## config.mk

```make
export PLATFORM = asap7
export DESIGN_NAME = mem_hit_arbiter
export DESIGN_NICKNAME = d
export VERILOG_FILES = /design/src/rtl/mem_hit_arbiter.sv
export SDC_FILE = /design/constraint.sdc
export NUM_CORES = 1
export LEC_CHECK = 0
export ABC_AREA = 1
export BUFFER_PORTS_ARGS = -buffer_cell BUFx3_ASAP7_75t_R
export CORE_ASPECT_RATIO = 0.6
export CORE_MARGIN = 1
export CORE_UTILIZATION = 58
export CORNER = TC
export CTS_BUF_LIST = BUFx4_ASAP7_75t_R
export CTS_CLUSTER_DIAMETER = 5
export DETAILED_ROUTE_END_ITERATION = 16
export PLACE_DENSITY = 0.89
export SLEW_MARGIN = 30
export SYNTH_ARGS = -nofsm -noshare
export SYNTH_HDL_FRONTEND = slang
export SYNTH_SLANG_ARGS = --single-unit
```

## constraint.sdc

```tcl
# times in ps, capacitances in fF
create_clock -name CLK -period 820 [get_ports CLK]
set_input_delay 164 -clock CLK [delete_from_list [all_inputs] [get_ports CLK]]
set_output_delay 164 -clock CLK [all_outputs]
set_load 2 [all_outputs]
```

## src/rtl/mem_hit_arbiter.sv

```systemverilog
`default_nettype none
// ============================================================================
// Module      : mem_hit_arbiter
// Description : Arbitrates a pipeline's instruction-fetch and data ports onto
//               a single word-wide RAM port. Data requests win over fetches.
//               Each granted access is latched and driven to the RAM until
//               ram_ready. A single-cycle hit pulse then returns the loaded
//               word to the requesting side. A saturating watchdog raises a
//               sticky error flag when the RAM stalls for too long.
// Revision    : 1.0 - initial release
// ----------------------------------------------------------------------------
// Parameters
//   TIMEOUT    : access cycles without ram_ready before ram_err sets
//                (1..65535)
// Ports
//   CLK        in   1   rising-edge clock
//   nRST       in   1   asynchronous active-low reset
//   iREN       in   1   fetch request, held until ihit
//   iaddr      in  32   fetch word address
//   dREN       in   1   data read request, held until dhit
//   dWEN       in   1   data write request, held until dhit
//   daddr      in  32   data word address
//   dstore     in  32   data write word
//   ihit       out  1   fetch-complete pulse
//   dhit       out  1   data-complete pulse
//   iload      out 32   fetched word (valid with ihit, else 0)
//   dload      out 32   read word (valid with dhit after a read, else 0)
//   ram_ren    out  1   RAM read strobe
//   ram_wen    out  1   RAM write strobe
//   ram_addr   out 32   RAM address
//   ram_store  out 32   RAM write data
//   ram_load   in  32   RAM read data, valid with ram_ready
//   ram_ready  in   1   RAM access-complete pulse
//   ram_err    out  1   sticky watchdog-expired flag
// ============================================================================
module mem_hit_arbiter #(
  parameter int TIMEOUT = 1023
) (
  input  logic        CLK,
  input  logic        nRST,
  input  logic        iREN,
  input  logic [31:0] iaddr,
  input  logic        dREN,
  input  logic        dWEN,
  input  logic [31:0] daddr,
  input  logic [31:0] dstore,
  output logic        ihit,
  output logic        dhit,
  output logic [31:0] iload,
  output logic [31:0] dload,
  output logic        ram_ren,
  output logic        ram_wen,
  output logic [31:0] ram_addr,
  output logic [31:0] ram_store,
  input  logic [31:0] ram_load,
  input  logic        ram_ready,
  output logic        ram_err
);

  localparam logic [15:0] C_TIMEOUT  = 16'(TIMEOUT);
  localparam logic [15:0] C_WDOG_MAX = 16'hFFFF;

  typedef enum logic [1:0] {
    IDLE = 2'd0,
    IACC = 2'd1,
    DACC = 2'd2,
    RESP = 2'd3
  } state_t;

  state_t      r_state;

  // Latched access descriptor, captured at grant.
  logic [31:0] r_addr;
  logic [31:0] r_store;
  logic        r_wr;
  logic        r_src_d;

  // Registered outputs.
  logic        r_ren;
  logic        r_wen;
  logic        r_ihit;
  logic        r_dhit;
  logic [31:0] r_iload;
  logic [31:0] r_dload;
  logic        r_err;

  // Watchdog.
  logic [15:0] r_wdog;
  logic [15:0] w_wdog_inc;
  logic        w_wdog_expired;

  // Saturating increment; the flag is raised on the edge where the count
  // reaches TIMEOUT so ram_err appears after exactly TIMEOUT stalled cycles.
  assign w_wdog_inc     = (r_wdog == C_WDOG_MAX) ? r_wdog : (r_wdog + 16'd1);
  assign w_wdog_expired = (w_wdog_inc >= C_TIMEOUT);

  always_ff @(posedge CLK or negedge nRST) begin
    if (!nRST) begin
      r_state <= IDLE;
      r_addr  <= 32'd0;
      r_store <= 32'd0;
      r_wr    <= 1'b0;
      r_src_d <= 1'b0;
      r_ren   <= 1'b0;
      r_wen   <= 1'b0;
      r_ihit  <= 1'b0;
      r_dhit  <= 1'b0;
      r_iload <= 32'd0;
      r_dload <= 32'd0;
      r_err   <= 1'b0;
      r_wdog  <= 16'd0;
    end else begin
      case (r_state)
        IDLE: begin
          if (dREN || dWEN) begin
            // A simultaneous read and write request is served as a write.
            r_state <= DACC;
            r_addr  <= daddr;
            r_store <= dstore;
            r_wr    <= dWEN;
            r_src_d <= 1'b1;
            r_ren   <= ~dWEN;
            r_wen   <= dWEN;
            r_wdog  <= 16'd0;
          end else if (iREN) begin
            r_state <= IACC;
            r_addr  <= iaddr;
            r_store <= 32'd0;
            r_wr    <= 1'b0;
            r_src_d <= 1'b0;
            r_ren   <= 1'b1;
            r_wen   <= 1'b0;
            r_wdog  <= 16'd0;
          end
        end

        IACC, DACC: begin
          // Live request inputs are deliberately not looked at here; the
          // outstanding access runs purely from the latched descriptor.
          if (ram_ready) begin
            r_state <= RESP;
            r_ren   <= 1'b0;
            r_wen   <= 1'b0;
            if (r_src_d) begin
              r_dhit  <= 1'b1;
              r_dload <= r_wr ? 32'd0 : ram_load;
            end else begin
              r_ihit  <= 1'b1;
              r_iload <= ram_load;
            end
          end else begin
            r_wdog <= w_wdog_inc;
            if (w_wdog_expired) begin
              r_err <= 1'b1;
            end
          end
        end

        RESP: begin
          // One-cycle hit; ram_ready seen here is stale and ignored.
          r_state <= IDLE;
          r_ihit  <= 1'b0;
          r_dhit  <= 1'b0;
          r_iload <= 32'd0;
          r_dload <= 32'd0;
        end

        default: begin
          r_state <= IDLE;
          r_ren   <= 1'b0;
          r_wen   <= 1'b0;
          r_ihit  <= 1'b0;
          r_dhit  <= 1'b0;
          r_iload <= 32'd0;
          r_dload <= 32'd0;
        end
      endcase
    end
  end

  assign ihit      = r_ihit;
  assign dhit      = r_dhit;
  assign iload     = r_iload;
  assign dload     = r_dload;
  assign ram_ren   = r_ren;
  assign ram_wen   = r_wen;
  assign ram_addr  = r_addr;
  assign ram_store = r_store;
  assign ram_err   = r_err;

endmodule
`default_nettype wire

```

# Word-level counts from Yosys, hierarchy flattened
# Index checks and enable logic that the tools add are counted.
[totals]
out_inout_bits = 133
elab_cells = 73
inputBits = 134
regBits = 153
[classes]
n_eq_ne = 9
muxes = 34
n_addsub = 1
n_bitwise = 2
n_reduce_logical = 13
order_cmp = 1
[op_table]
columns = ["op", "count"]
rows = [
  ["two-way mux 32 bit", 9],
  ["one-hot mux 32 bit (2 select lines)", 2],
  ["two-way mux 16 bit", 4],
  ["one-hot mux 16 bit (2 select lines)", 1],
  ["adder 16 x 1 -> 16 bit, second input constant", 1],
  ["== test 16 bit, second input constant", 1],
  ["greater-or-equal comparator 16 x 10 -> 1 bit, second input constant", 1],
  ["AND reduction 3 bit", 5],
  ["two-way mux 1 bit", 10],
  ["inequality test 2 bit, second input constant", 4],
  ["one-hot mux 1 bit (2 select lines)", 4],
  ["two-way mux 2 bit", 3],
  ["one-hot mux 2 bit (3 select lines)", 1],
  ["nonzero test 2 bit", 3],
  ["== test 2 bit, second input constant", 2],
  ["AND reduction 2 bit", 2],
  ["inequality test 3 bit, second input constant", 1],
  ["== test 2 x 1 -> 1 bit, second input constant", 1],
  ["logical NOT 2 bit", 1],
  ["inverter 1 bit", 2],
  ["OR reduction 2 bit", 1],
  ["logical OR 1 bit", 1],
]

# Logic depth before layout (Yosys ltp)
# Gate-level depths: netlist of run 1.
[logic_depth]
depth_word = 4
mapped_depth = 12

# Worst setup path after synthesis of run 1
# No wires, ideal clock.
[synth_timing]
path_kind = "input to register"
start = "in dWEN"
end = "reg r_addr[10], in the netlist ram_addr[10]"
setup_time_ps = 19.1
path_buffers = 3
path_stages = 8
slack_ps = 457.4
t_arrival_ps = 343.5
cell_sequence = "BUFx3 -> NOR2x2 -> AND2x2 -> NOR2x2 -> BUFx3 -> BUFx3 -> NOR2x1 -> AO21x1"
[synth_between]
elab_chain_cells = 3
word_cells_on_any_way = 4
cone_classes = "1 x mux; 3 x reduce/logical"
[synth_rtl]
columns = ["element", "line_no", "rtl"]
rows = [
  ["start: declaration", "44", "input logic dWEN,"],
  ["logical OR 1 bit (*)", "115", "if (dREN || dWEN) begin"],
  ["nonzero test 2 bit (no line)", "--", ""],
  ["AND reduction 2 bit (no line)", "--", ""],
  ["end signal: assignment", "118", "r_addr <= daddr;"],
  ["end signal: assignment", "127", "r_addr <= iaddr;"],
  ["end: declaration", "73", "logic [31:0] r_addr;"],
]
# Every way passes the cells marked *; elsewhere a longest branch is shown, timed or not.
# A chain may end at the register's enable or synchronous reset.

# Worst setup path after layout of run 1
[layout_timing]
start = "in dWEN"
end = "reg r_wdog[12]"
[layout_between]
elab_chain_cells = 3
word_cells_on_any_way = 5
cone_classes = "1 x eq/ne; 2 x mux; 2 x reduce/logical"
[layout_rtl]
columns = ["element", "line_no", "rtl"]
rows = [
  ["logical OR 1 bit (*)", "115", ""],
  ["inequality test 3 bit (no line) or two-way mux 16 bit (tied branches)", "--", ""],
  ["AND reduction 3 bit (no line) or one-hot mux 16 bit (2 select lines) (tied branches)", "--", ""],
  ["end signal: assignment", "152", "r_wdog <= w_wdog_inc;"],
  ["end: declaration", "88", "logic [15:0] r_wdog;"],
]
# Marked as above.

==> impl_results.md, run 1 <==
- Status: finished, final reports clean
- DR vias/cell: 6.93
- N_diodes: 0
- Minimum clock period: 540 ps
- Worst Path Arrival: 609 ps
- M4 Wirelength: 591 µm
- Die width: 19.9 µm
- First-pass GRT wire length: 4100 µm
- Max Cap Viol: 0
- Most Crowded Layer GR: M2
- Critical path capture point type: register
- GRT Resource Usage Total: 12.8%
- Vias in the first global route: 7942
- Reg2reg end: dload[27]$_DFFE_PN0P_
- Avg WL per Cell: 2.05 µm
- Total power: 1.08 mW
- Area contributors post-synth: DFFASRHQNx1 (52%), AO21x1 (11%), INVx1 (6.4%)
- CTS max path bufs: 2
- Cts bufs inserted: 17
- CTS H-tree lvls: 4
- Final setup fails: 0
- Netlist cell types: 27
- Fin. Hold Viols: 0
- Hold wc startpoint: ram_err$_DFFE_PN0P_
- # rows: 39
- M3 wire len: 1090 µm
- Post-synth top flop: DFFASRHQNx1
- Die ar.: 253 µm²
- Synth cell count leaders: INVx1 (162), DFFASRHQNx1 (153), AO21x1 (142), NOR2x1 (62), AO22x1 (46)
- Total core area: 188 µm²
- CTS Hold Bufs: 0
- Fin crit share: 65.8%
- Async set or reset register ratio after synthesis: 100%
- Drc violations: 0
- Clock slew at reported path FFs: 28 ps
- Max-slew violation count: 0
- Leakage dissipation: 99.3 nW
- Placed Cells: 1247
- Final core occ: 77.2%
- Cell Count, Final, Fillers Out: 1279
- Port Buffers: 266
- Part of the Yosys area used for sequential elements: 52.0%
- Area growth syn-to-layout: 29.9%
- Relative slew slack: 0.436%
- RSZ-0062 raised after global routing: no
- Most common cell in the synthesized netlist: INVx1
- TritonRoute pass-1 iters: 4
- IO Pins: 267
- CTS tree: built
- Avg Cell Area, Syn: 0.140 µm²
- Grt M4 use: 8.49%
- Initial Util: 59.4%
- # nets final: 1322
- #FFs+latches synth: 153
- WS Path Type: in2reg
- Filler Cell Count: 889
- Min-Delay Endpoint: ram_err$_DFFE_PN0P_
- Reg2reg start: r_state[1]$_DFFE_PN0P_
- Crit Path Max Fanout: 67
- Gr ovfl total: 0
- Synthesis Warnings: 1
- Die height: 12.7 µm
- Least-Margin Pin Slew: 319 ps
- GRT M2 Usage: 30.6%
- Worst r2r path cells: 8
- Critical Path RT: 889 ps
- Clock tree sinks: 153
- Post-DP HPWL: 1970 µm
- Nature of the critical path startpoint: input port
- Cell area after synthesis: 111 µm²
- Hold Crit Class: reg2reg
- CTS resizes: 0
- WL M2: 842 µm
- Top-area cell type share of the netlist area: 52.0%
- Total Neg Setup Slack: 0 ps
- Routed Antenna Nets: 0
- Power Dens Cells: 7480 nW/µm²
- F_max: 1850 MHz
- M3 usage: 21.5%
- Post-Synthesis Cells: 795
- Gpl congestion: 0.580
- Worst Hold Path Cells: 1
- Clock Skew: 5.36 ps
- CTS Root Cell: BUFx4
- Worst reg2reg setup slack: 351 ps
- Setup bufs post-CTS: 0
- Synth area leader: DFFASRHQNx1
- DRT iter0 DRCs: 291
- Clk Latency, worst-skew pair: 77 ps
- Via count: 8859
- Final wirelength: 2620 µm
- Largest net degree at the start of global routing: 112
- Maximum VDD drop: 3080 µV
- Fraction of layout cells with a size suffix above 1: 30.6%
per-stage QoR:
step	instance area, µm²	setup slack (ps)	hold slack, ps
floorplan	118	457	57.5
CTS	145	295	59.0
global route	145	271	60.6
detailed placement	140	217	60.4
global placement	140	222	60.2
finish	145	280	59.8
final cells by class:
class / instances / area, µm² / share of cell area [%]
repair buffers: 271 / 23.9 / 16.5
well taps: 78 / 2.27 / 1.57
clock inverters: 14 / 2.60 / 1.79
clock buffers: 18 / 1.84 / 1.27
multi-input cells: 426 / 42.2 / 29.1
inverters: 166 / 7.32 / 5.06
flip-flops and latches: 153 / 58.0 / 40.1
tie cells: 153 / 6.69 / 4.62
layout by cell type, fill, tap and decap left out, types with 2 or more instances in the layout:
| master | instances |
|---|---|
| DFFASRHQNx1 | 153 |
| NAND2x2 | 4 |
| AND2x2 | 9 |
| CKINVDCx5p33 | 3 |
| AO22x1 | 46 |
| AND3x1 | 32 |
| NOR3x1 | 2 |
| AO32x1 | 4 |
| BUFx4 | 19 |
| INVx1 | 162 |
| AOI21x1 | 11 |
| OA21x2 | 35 |
| NAND2x1 | 25 |
| NOR2x2 | 7 |
| XOR2x2 | 3 |
| NOR2x1 | 62 |
| AO21x1 | 142 |
| BUFx6f | 3 |
| AND4x1 | 32 |
| OAI21x1 | 6 |
| TIEHIx1 | 153 |
| INVx5 | 3 |
| INVx6 | 3 |
| NAND3x1 | 2 |
| INVx2 | 4 |
| BUFx3 | 267 |
layer usage:
layer,part of all wire [%],vias up
M7,0,-
M6,0,0
M1,-,3216
M5,3.7,0
M4,23,145
M2,32,4506
M3,42,992
how the worst max path moves through the flow:
stage | start | endpoint | slack [ps] | cells after the start
floorplan | dWEN | ram_addr[10]$_DFFE_PN0P_ | 457 | 8
global placement | dWEN | r_wdog[12]$_DFFE_PN0P_ | 222 | 7
detailed placement | dWEN | r_wdog[12]$_DFFE_PN0P_ | 217 | 7
CTS | dWEN | r_wdog[12]$_DFFE_PN0P_ | 295 | 7
global route | dWEN | r_wdog[12]$_DFFE_PN0P_ | 271 | 7
finish | dWEN | r_wdog[12]$_DFFE_PN0P_ | 280 | 7
where the power goes:
| part | internal [mW] | leakage [nW] | total, mW | switching [mW] |
|---|---|---|---|---|
| clock | 0.0515 | 4.19 | 0.146 | 0.0948 |
| combinational | 0.261 | 70.1 | 0.566 | 0.304 |
| sequential | 0.326 | 25.0 | 0.371 | 0.0447 |
registers in the layout, summed over array words and instances (netlist names):
register	cells
dhit	1
dload	32
ihit	1
iload	32
r_src_d	1
r_state	2
r_wdog	16
r_wr	1
ram_addr	32
ram_err	1
ram_ren	1
ram_store	32
ram_wen	1
worst max-delay path, cell delays in order:
cell and delay (ps):
BUFx3 46, NOR2x2 73, AND2x2 47, NOR2x2 12, BUFx3 93, NOR2x1 97, AO32x1 57
kinds of logic (layout without fill, tap and decap cells):
| logic type | after synthesis | in the layout | synth area share, % |
|---|---|---|---|
| buffers and inverters | 215 | 469 | 10.1 |
| other | 1 | 153 | 0.0393 |
| AOI/OAI and AO/OA | 246 | 246 | 22.2 |
| xor gates and xnor gates | 3 | 3 | 0.432 |
| DFF | 153 | 153 | 52.0 |
| and+or+nand+nor | 177 | 177 | 15.2 |
Power figures use the tool's default switching activity.
==> run 2, diff against run 1 <==
--- a/config.mk
+++ b/config.mk
@@ -9,12 +9,12 @@
 export BUFFER_PORTS_ARGS = -buffer_cell BUFx3_ASAP7_75t_R
 export CORE_ASPECT_RATIO = 0.6
 export CORE_MARGIN = 1
-export CORE_UTILIZATION = 58
+export CORE_UTILIZATION = 54
 export CORNER = TC
 export CTS_BUF_LIST = BUFx4_ASAP7_75t_R
 export CTS_CLUSTER_DIAMETER = 5
 export DETAILED_ROUTE_END_ITERATION = 16
-export PLACE_DENSITY = 0.89
+export PLACE_DENSITY = 0.84
 export SLEW_MARGIN = 30
 export SYNTH_ARGS = -nofsm -noshare
 export SYNTH_HDL_FRONTEND = slang
==> constraint.sdc (replaced) <==
# times in ps, capacitances in fF
create_clock -name CLK -period 511 [get_ports CLK]
set_input_delay 102.2 -clock CLK [delete_from_list [all_inputs] [get_ports CLK]]
set_output_delay 102.2 -clock CLK [all_outputs]
set_load 2 [all_outputs]
==> impl_results.md, run 2 (same netlist as run 1, synthesis figures left out) <==
- Fin crit share: 80.2%
- Most frequent cells in the layout: BUFx3 (270), INVx1 (162), DFFASRHQNx1 (153), TIEHIx1 (153), AO21x1 (142) (was BUFx3 (267), INVx1 (162), DFFASRHQNx1 (153), TIEHIx1 (153), AO21x1 (142))
- Fraction of layout cells with a size suffix above 1: 30.8% (was 30.6%)
- Nature of the critical path startpoint: register (was input port)
- Critical path capture point type: register (unchanged)
- Total Neg Setup Slack: 0 ps (unchanged)
- GRT Resource Usage Total: 11.8% (was 12.8%)
- RSZ-0062 raised after global routing: no (unchanged)
- Minimum clock period: 410 ps
- F_max: 2440 MHz
- Critical Path RT: 584 ps (was 889 ps)
- Clock Skew: 5.27 ps (was 5.36 ps)
- Post-DP HPWL: 1990 µm (was 1970 µm)
- DP Area: 141 µm² (was 140 µm²)
- Sequential Power Share: 34.6% (was 34.2%)
- Maximum VDD drop: 4770 µV (was 3080 µV)
- TritonRoute pass-1 iters: 4 (unchanged)
- CTS max path bufs: 2 (unchanged)
- Initial Util: 55.9% (was 59.4%)
- Die height: 13.1 µm (was 12.7 µm)
- Clock tree sinks: 153 (unchanged)
- Status: finished, final reports clean (unchanged)
- Clock slew at reported path FFs: 26 ps (was 28 ps)
- Gr ovfl total: 0 (unchanged)
- Hold slack: 40.4 ps (was 59.8 ps)
- DRT iter0 DRCs: 318 (was 291)
- WS Path Type: reg2reg (was in2reg)
- Finished layout cell area: 144 µm² (was 145 µm²)
- Final core occ: 72.1% (was 77.2%)
- Logic pwr share: 53.4% (was 52.3%)
- Power Dens Cells: 11900 nW/µm² (was 7480 nW/µm²)
- Net load switching power: 688 µW (was 444 µW)
- N_diodes: 0 (unchanged)
- Total core area: 199 µm² (was 188 µm²)
- Least-Margin Pin Slew: 202 ps (was 319 ps)
- Via count: 8840 (was 8859)
- Int Power: 1.02 mW (was 639 µW)
- CTS Root Cell: BUFx4 (unchanged)
- First-pass GRT wire length: 4110 µm (was 4100 µm)
- Drc violations: 0 (unchanged)
- Final setup fails: 0 (unchanged)
- Total power: 1.71 mW (was 1.08 mW)
- CTS tree: built (unchanged)
- Worst Path Arrival: 483 ps (was 609 ps)
- Crit Path Max Fanout: 33 (was 67)
- Max Cap Viol: 0 (unchanged)
- CTS H-tree lvls: 4 (unchanged)
- DR vias/cell: 6.87 (was 6.93)
- Relative slew slack: 36.9% (was 0.436%)
- Avg WL per Cell: 2.06 µm (was 2.05 µm)
- Routed Antenna Nets: 0 (unchanged)
- Max-slew violation count: 0 (unchanged)
- IO Pins: 267 (unchanged)
- Die ar.: 270 µm² (was 253 µm²)
- Vias in the first global route: 8088 (was 7942)
- Cts bufs inserted: 17 (unchanged)
- Final worst slack: 101 ps (was 280 ps)
- Final wirelength: 2640 µm (was 2620 µm)
- Leakage dissipation: 99.2 nW (was 99.3 nW)
- Setup bufs post-CTS: 0 (unchanged)
- Leading cell type in the layout, fill and taps excluded: BUFx3 (unchanged)
- Hold Crit Class: in2reg (was reg2reg)
- # rows: 40 (was 39)
- Pre-CTS setup slack: 43.9 ps (was 217 ps)
- Port Buffers: 266 (unchanged)
- Cell Count, Final, Fillers Out: 1286 (was 1279)
- # nets final: 1327 (was 1322)
- Fin. Hold Viols: 0 (unchanged)
- Die width: 20.5 µm (was 19.9 µm)
- Clock share of power: 12.0% (was 13.5%)
- Area growth syn-to-layout: 29.1% (was 29.9%)
- Sw frac: 40.2% (was 41.0%)
- Gpl congestion: 0.570 (was 0.580)
- CTS resizes: 0 (unchanged)
- Filler Cell Count: 1026 (was 889)
- Placed Cells: 1254 (was 1247)
- CTS Hold Bufs: 0 (unchanged)
- Largest net degree at the start of global routing: 71 (was 112)
- Clk Latency, worst-skew pair: 77 ps (about the same)
## run 2: changes by cell type in the layout (fill, tap and decap cells not counted), sizes merged
cell,change
BUF,+6
CKINVDC,-5
INV,+4
## run 2: cell type report
cell class | count | area (µm²) | area share (%)
inverters | 166 | 7.32 | 5.09
tie cells | 153 | 6.69 | 4.65
repair buffers | 276 | 24.5 | 17.0
multi-input cells | 426 | 42.2 | 29.3
flip-flops and latches | 153 | 58.0 | 40.3
well taps | 80 | 2.33 | 1.62
clock inverters | 13 | 0.977 | 0.679
clock buffers | 19 | 1.94 | 1.35
## run 2: per-layer routing
layer  part of all wire [%]  GRT usage (%)  wire length (µm)  vias to the layer above
M3                       41           19.0              1080                      803
M1                        -              -                 -                     3226
M6                        0              0                 0                        2
M7                     0.11          0.126                 3                        -
M2                       36           28.4               949                     4662
M5                      4.7           4.29               123                        2
M4                       19           7.82               490                      145
## run 2: worst paths after layout
kind                                        start                         to  slack (ps)  depth (start not counted)
max                        r_state[0]$_DFFE_PN0P_           ihit$_DFFE_PN0P_         101                          8
min in group asynchronous                    nRST      iload[29]$_DFFE_PN0P_          52                          1
min reg2reg                   ram_err$_DFFE_PN0P_        ram_err$_DFFE_PN0P_          60                          1
min                                    dstore[20]  ram_store[20]$_DFFE_PN0P_          40                          2
max reg2reg                r_state[0]$_DFFE_PN0P_           ihit$_DFFE_PN0P_         101                          8
max in group asynchronous                    nRST       dload[4]$_DFFE_PN0P_         326                          2
## run 2: critical path: stages (launching register included)
cell and delay (ps):
DFFASRHQNx1 77, INVx1 23, NAND2x1 20, NAND2x1 25, INVx2 19, NAND2x1 13, AND2x2 74, INVx2 88
AO32x1 58
## run 2: power by group through the flow
| stage | clock network, mW | registers, mW | logic [mW] |
|---|---|---|---|
| detailed placement | 0 | 0.600 | 0.912 |
| global placement | 0 | 0.609 | 0.884 |
| finish | 0.206 | 0.592 | 0.914 |
| global route | 0.217 | 0.599 | 0.958 |
| floorplan | 0 | 0.592 | 0.638 |
| CTS | 0.206 | 0.592 | 0.915 |
==> run 3, diff against run 2 <==
--- a/config.mk
+++ b/config.mk
@@ -9,12 +9,12 @@
 export BUFFER_PORTS_ARGS = -buffer_cell BUFx3_ASAP7_75t_R
 export CORE_ASPECT_RATIO = 0.6
 export CORE_MARGIN = 1
-export CORE_UTILIZATION = 54
+export CORE_UTILIZATION = 49
 export CORNER = TC
 export CTS_BUF_LIST = BUFx4_ASAP7_75t_R
 export CTS_CLUSTER_DIAMETER = 5
 export DETAILED_ROUTE_END_ITERATION = 16
-export PLACE_DENSITY = 0.84
+export PLACE_DENSITY = 0.8
 export SLEW_MARGIN = 30
 export SYNTH_ARGS = -nofsm -noshare
 export SYNTH_HDL_FRONTEND = slang
==> constraint.sdc (replaced) <==
# times in ps, capacitances in fF
create_clock -name CLK -period 340 [get_ports CLK]
set_input_delay 68 -clock CLK [delete_from_list [all_inputs] [get_ports CLK]]
set_output_delay 68 -clock CLK [all_outputs]
set_load 2 [all_outputs]
==> impl_results.md, run 3 (same netlist as run 1, synthesis figures left out) <==
- Critical path capture point type: register (unchanged)
- F_max: 3170 MHz (was 2440 MHz)
- Pre-CTS setup slack: 15.3 ps (was 43.9 ps)
- Final worst slack: 24.3 ps (was 101 ps)
- Min-Delay Endpoint: ram_store[16]$_DFFE_PN0P_ (was ram_store[20]$_DFFE_PN0P_)
- Port Buffers: 266 (unchanged)
- # rows: 42 (was 40)
- GRT Resource Usage Total: 10.9% (was 11.8%)
- Clk Latency, worst-skew pair: 77 ps (about the same)
- Least-Margin Pin Slew: 167 ps (was 202 ps)
- Int Power: 1.56 mW (was 1.02 mW)
- DRT iter0 DRCs: 233 (was 318)
- Leakage dissipation: 101 nW (was 99.2 nW)
- Vias in the first global route: 8029 (was 8088)
- IO Pins: 267 (unchanged)
- Reg2reg start: r_state[0]$_DFFE_PN0P_ (unchanged)
- Cts bufs inserted: 17 (unchanged)
- Fin crit share: 92.9% (was 80.2%)
- Sequential Power Share: 33.8% (was 34.6%)
- Die ar.: 294 µm² (was 270 µm²)
- CTS Root Cell: BUFx4 (unchanged)
- N_diodes: 0 (unchanged)
- Clock tree sinks: 153 (unchanged)
- Avg WL per Cell: 2.04 µm (was 2.06 µm)
- CTS tree: built (unchanged)
- Post-DP HPWL: 2040 µm (was 1990 µm)
- Total power: 2.61 mW (was 1.71 mW)
- Max-slew violation count: 0 (unchanged)
- DR vias/cell: 6.69 (was 6.87)
- Worst r2r path cells: 9 (was 8)
- First-pass GRT wire length: 4140 µm (was 4110 µm)
- Gpl congestion: 0.585 (was 0.570)
- Gr ovfl total: 0 (unchanged)
- Total Neg Setup Slack: 0 ps (unchanged)
- Clock share of power: 12.2% (was 12.0%)
- Initial Util: 50.5% (was 55.9%)
- Clock slew at reported path FFs: 27 ps (was 26 ps)
- CTS max path bufs: 2 (unchanged)
- Critical Path RT: 399 ps (was 584 ps)
- WS Path Type: reg2reg (unchanged)
- Total core area: 220 µm² (was 199 µm²)
- DP Area: 142 µm² (was 141 µm²)
- Maximum VDD drop: 8670 µV (was 4770 µV)
- Leading cell type in the layout, fill and taps excluded: BUFx3 (unchanged)
- CTS H-tree lvls: 4 (unchanged)
- Die width: 21.5 µm (was 20.5 µm)
- Worst Path Arrival: 375 ps (was 483 ps)
- Final setup fails: 0 (unchanged)
- Sw frac: 40.3% (was 40.2%)
- Logic pwr share: 54.1% (was 53.4%)
- Relative slew slack: 47.7% (was 36.9%)
- Setup bufs post-CTS: 0 (unchanged)
- Fraction of layout cells with a size suffix above 1: 31.6% (was 30.8%)
- Via count: 8730 (was 8840)
- Nature of the critical path startpoint: register (unchanged)
- Fin. Hold Viols: 0 (unchanged)
- Largest net degree at the start of global routing: 65 (was 71)
- Clock Skew: 5.24 ps (was 5.27 ps)
- Final core occ: 65.9% (was 72.1%)
- Cell Count, Final, Fillers Out: 1304 (was 1286)
- Hold wc startpoint: dstore[16] (was dstore[20])
- Drc violations: 0 (unchanged)
- Hold Crit Class: in2reg (unchanged)
- Final wirelength: 2660 µm (was 2640 µm)
- Hold slack: 6.01 ps (was 40.4 ps)
- RSZ-0062 raised after global routing: no (unchanged)
- Filler Cell Count: 1154 (was 1026)
- Max Cap Viol: 0 (unchanged)
- Worst Hold Path Cells: 2 (unchanged)
- Placed Cells: 1271 (was 1254)
- Net load switching power: 1.05 mW (was 688 µW)
- # nets final: 1341 (was 1327)
- Most frequent cells in the layout: BUFx3 (284), INVx1 (162), DFFASRHQNx1 (153), TIEHIx1 (153), AO21x1 (142) (was BUFx3 (270), INVx1 (162), DFFASRHQNx1 (153), TIEHIx1 (153), AO21x1 (142))
- Worst reg2reg setup slack: 24 ps (was 101 ps)
- Finished layout cell area: 145 µm² (was 144 µm²)
- Status: finished, final reports clean (unchanged)
- Routed Antenna Nets: 0 (unchanged)
- Crit Path Max Fanout: 17 (was 33)
- Reg2reg end: dload[26]$_DFFE_PN0P_ (was ihit$_DFFE_PN0P_)
- Power Dens Cells: 18000 nW/µm² (was 11900 nW/µm²)
- Minimum clock period: 316 ps (was 410 ps)
- Die height: 13.7 µm (was 13.1 µm)
- Area growth syn-to-layout: 30.4% (was 29.1%)
- TritonRoute pass-1 iters: 4 (unchanged)
## run 3: changes by cell type in the layout (fill, tap and decap cells not counted), sizes merged
cell	before	now
BUF	295	307
INV	179	181
## run 3: final cells by class
cell class | count | area (µm²) | area share (%)
Timing Repair Buffer | 290 | 25.6 | 17.6
Clock buffer | 17 | 1.74 | 1.19
Tap cell | 84 | 2.45 | 1.69
Multi-Input combinational cell | 426 | 42.2 | 29.1
Sequential cell | 153 | 58.0 | 39.9
Clock inverter | 15 | 1.28 | 0.883
Inverter | 166 | 7.32 | 5.04
Tie cell | 153 | 6.69 | 4.61
## run 3: critical path, stage by stage (launching register included)
cell and delay, ps:
DFFASRHQNx1 76, INVx1 22, NAND2x1 20, NAND2x1 25, INVx2 19, NAND2x1 16
AND2x4 35, BUFx6f 31, AND4x1 32, AO21x1 18
## run 3: layer usage
metal  wire length (µm)  global-route usage [%]  up-vias
M3                 1080                    17.7      773
M7                    0                       0        -
M6                    0                       0        0
M4                  534                    8.06      150
M2                  947                    26.3     4553
M1                    -                       -     3254
M5                  101                    2.87        0
## run 3: timing repair
item	CTS	global route
gates resized for setup	0	1
hold buffers	0	1
endpoints found under the hold margin	0	7
setup endpoints to repair	0	16
## run 3: worst max-delay path by stage
stage	slack, ps	cells past startpoint	from	to
after floorplan	43	10	r_wdog[0]$_DFFE_PN0P_	ram_err$_DFFE_PN0P_
after global placement	24	9	r_state[0]$_DFFE_PN0P_	dload[25]$_DFFE_PN0P_
after detailed placement	15	9	r_state[0]$_DFFE_PN0P_	dload[26]$_DFFE_PN0P_
after CTS	11	9	r_state[0]$_DFFE_PN0P_	dload[16]$_DFFE_PN0P_
after global routing	14	9	r_state[0]$_DFFE_PN0P_	dload[16]$_DFFE_PN0P_
final	24	9	r_state[0]$_DFFE_PN0P_	dload[26]$_DFFE_PN0P_
## run 3: power by group through the flow
stage / sequential (mW) / combinational, mW / clock [mW]
floorplan: 0.890 / 0.959 / 0
global placement: 0.893 / 1.39 / 0
detailed placement: 0.895 / 1.41 / 0
CTS: 0.882 / 1.41 / 0.320
global route: 0.892 / 1.48 / 0.336
finish: 0.881 / 1.41 / 0.317
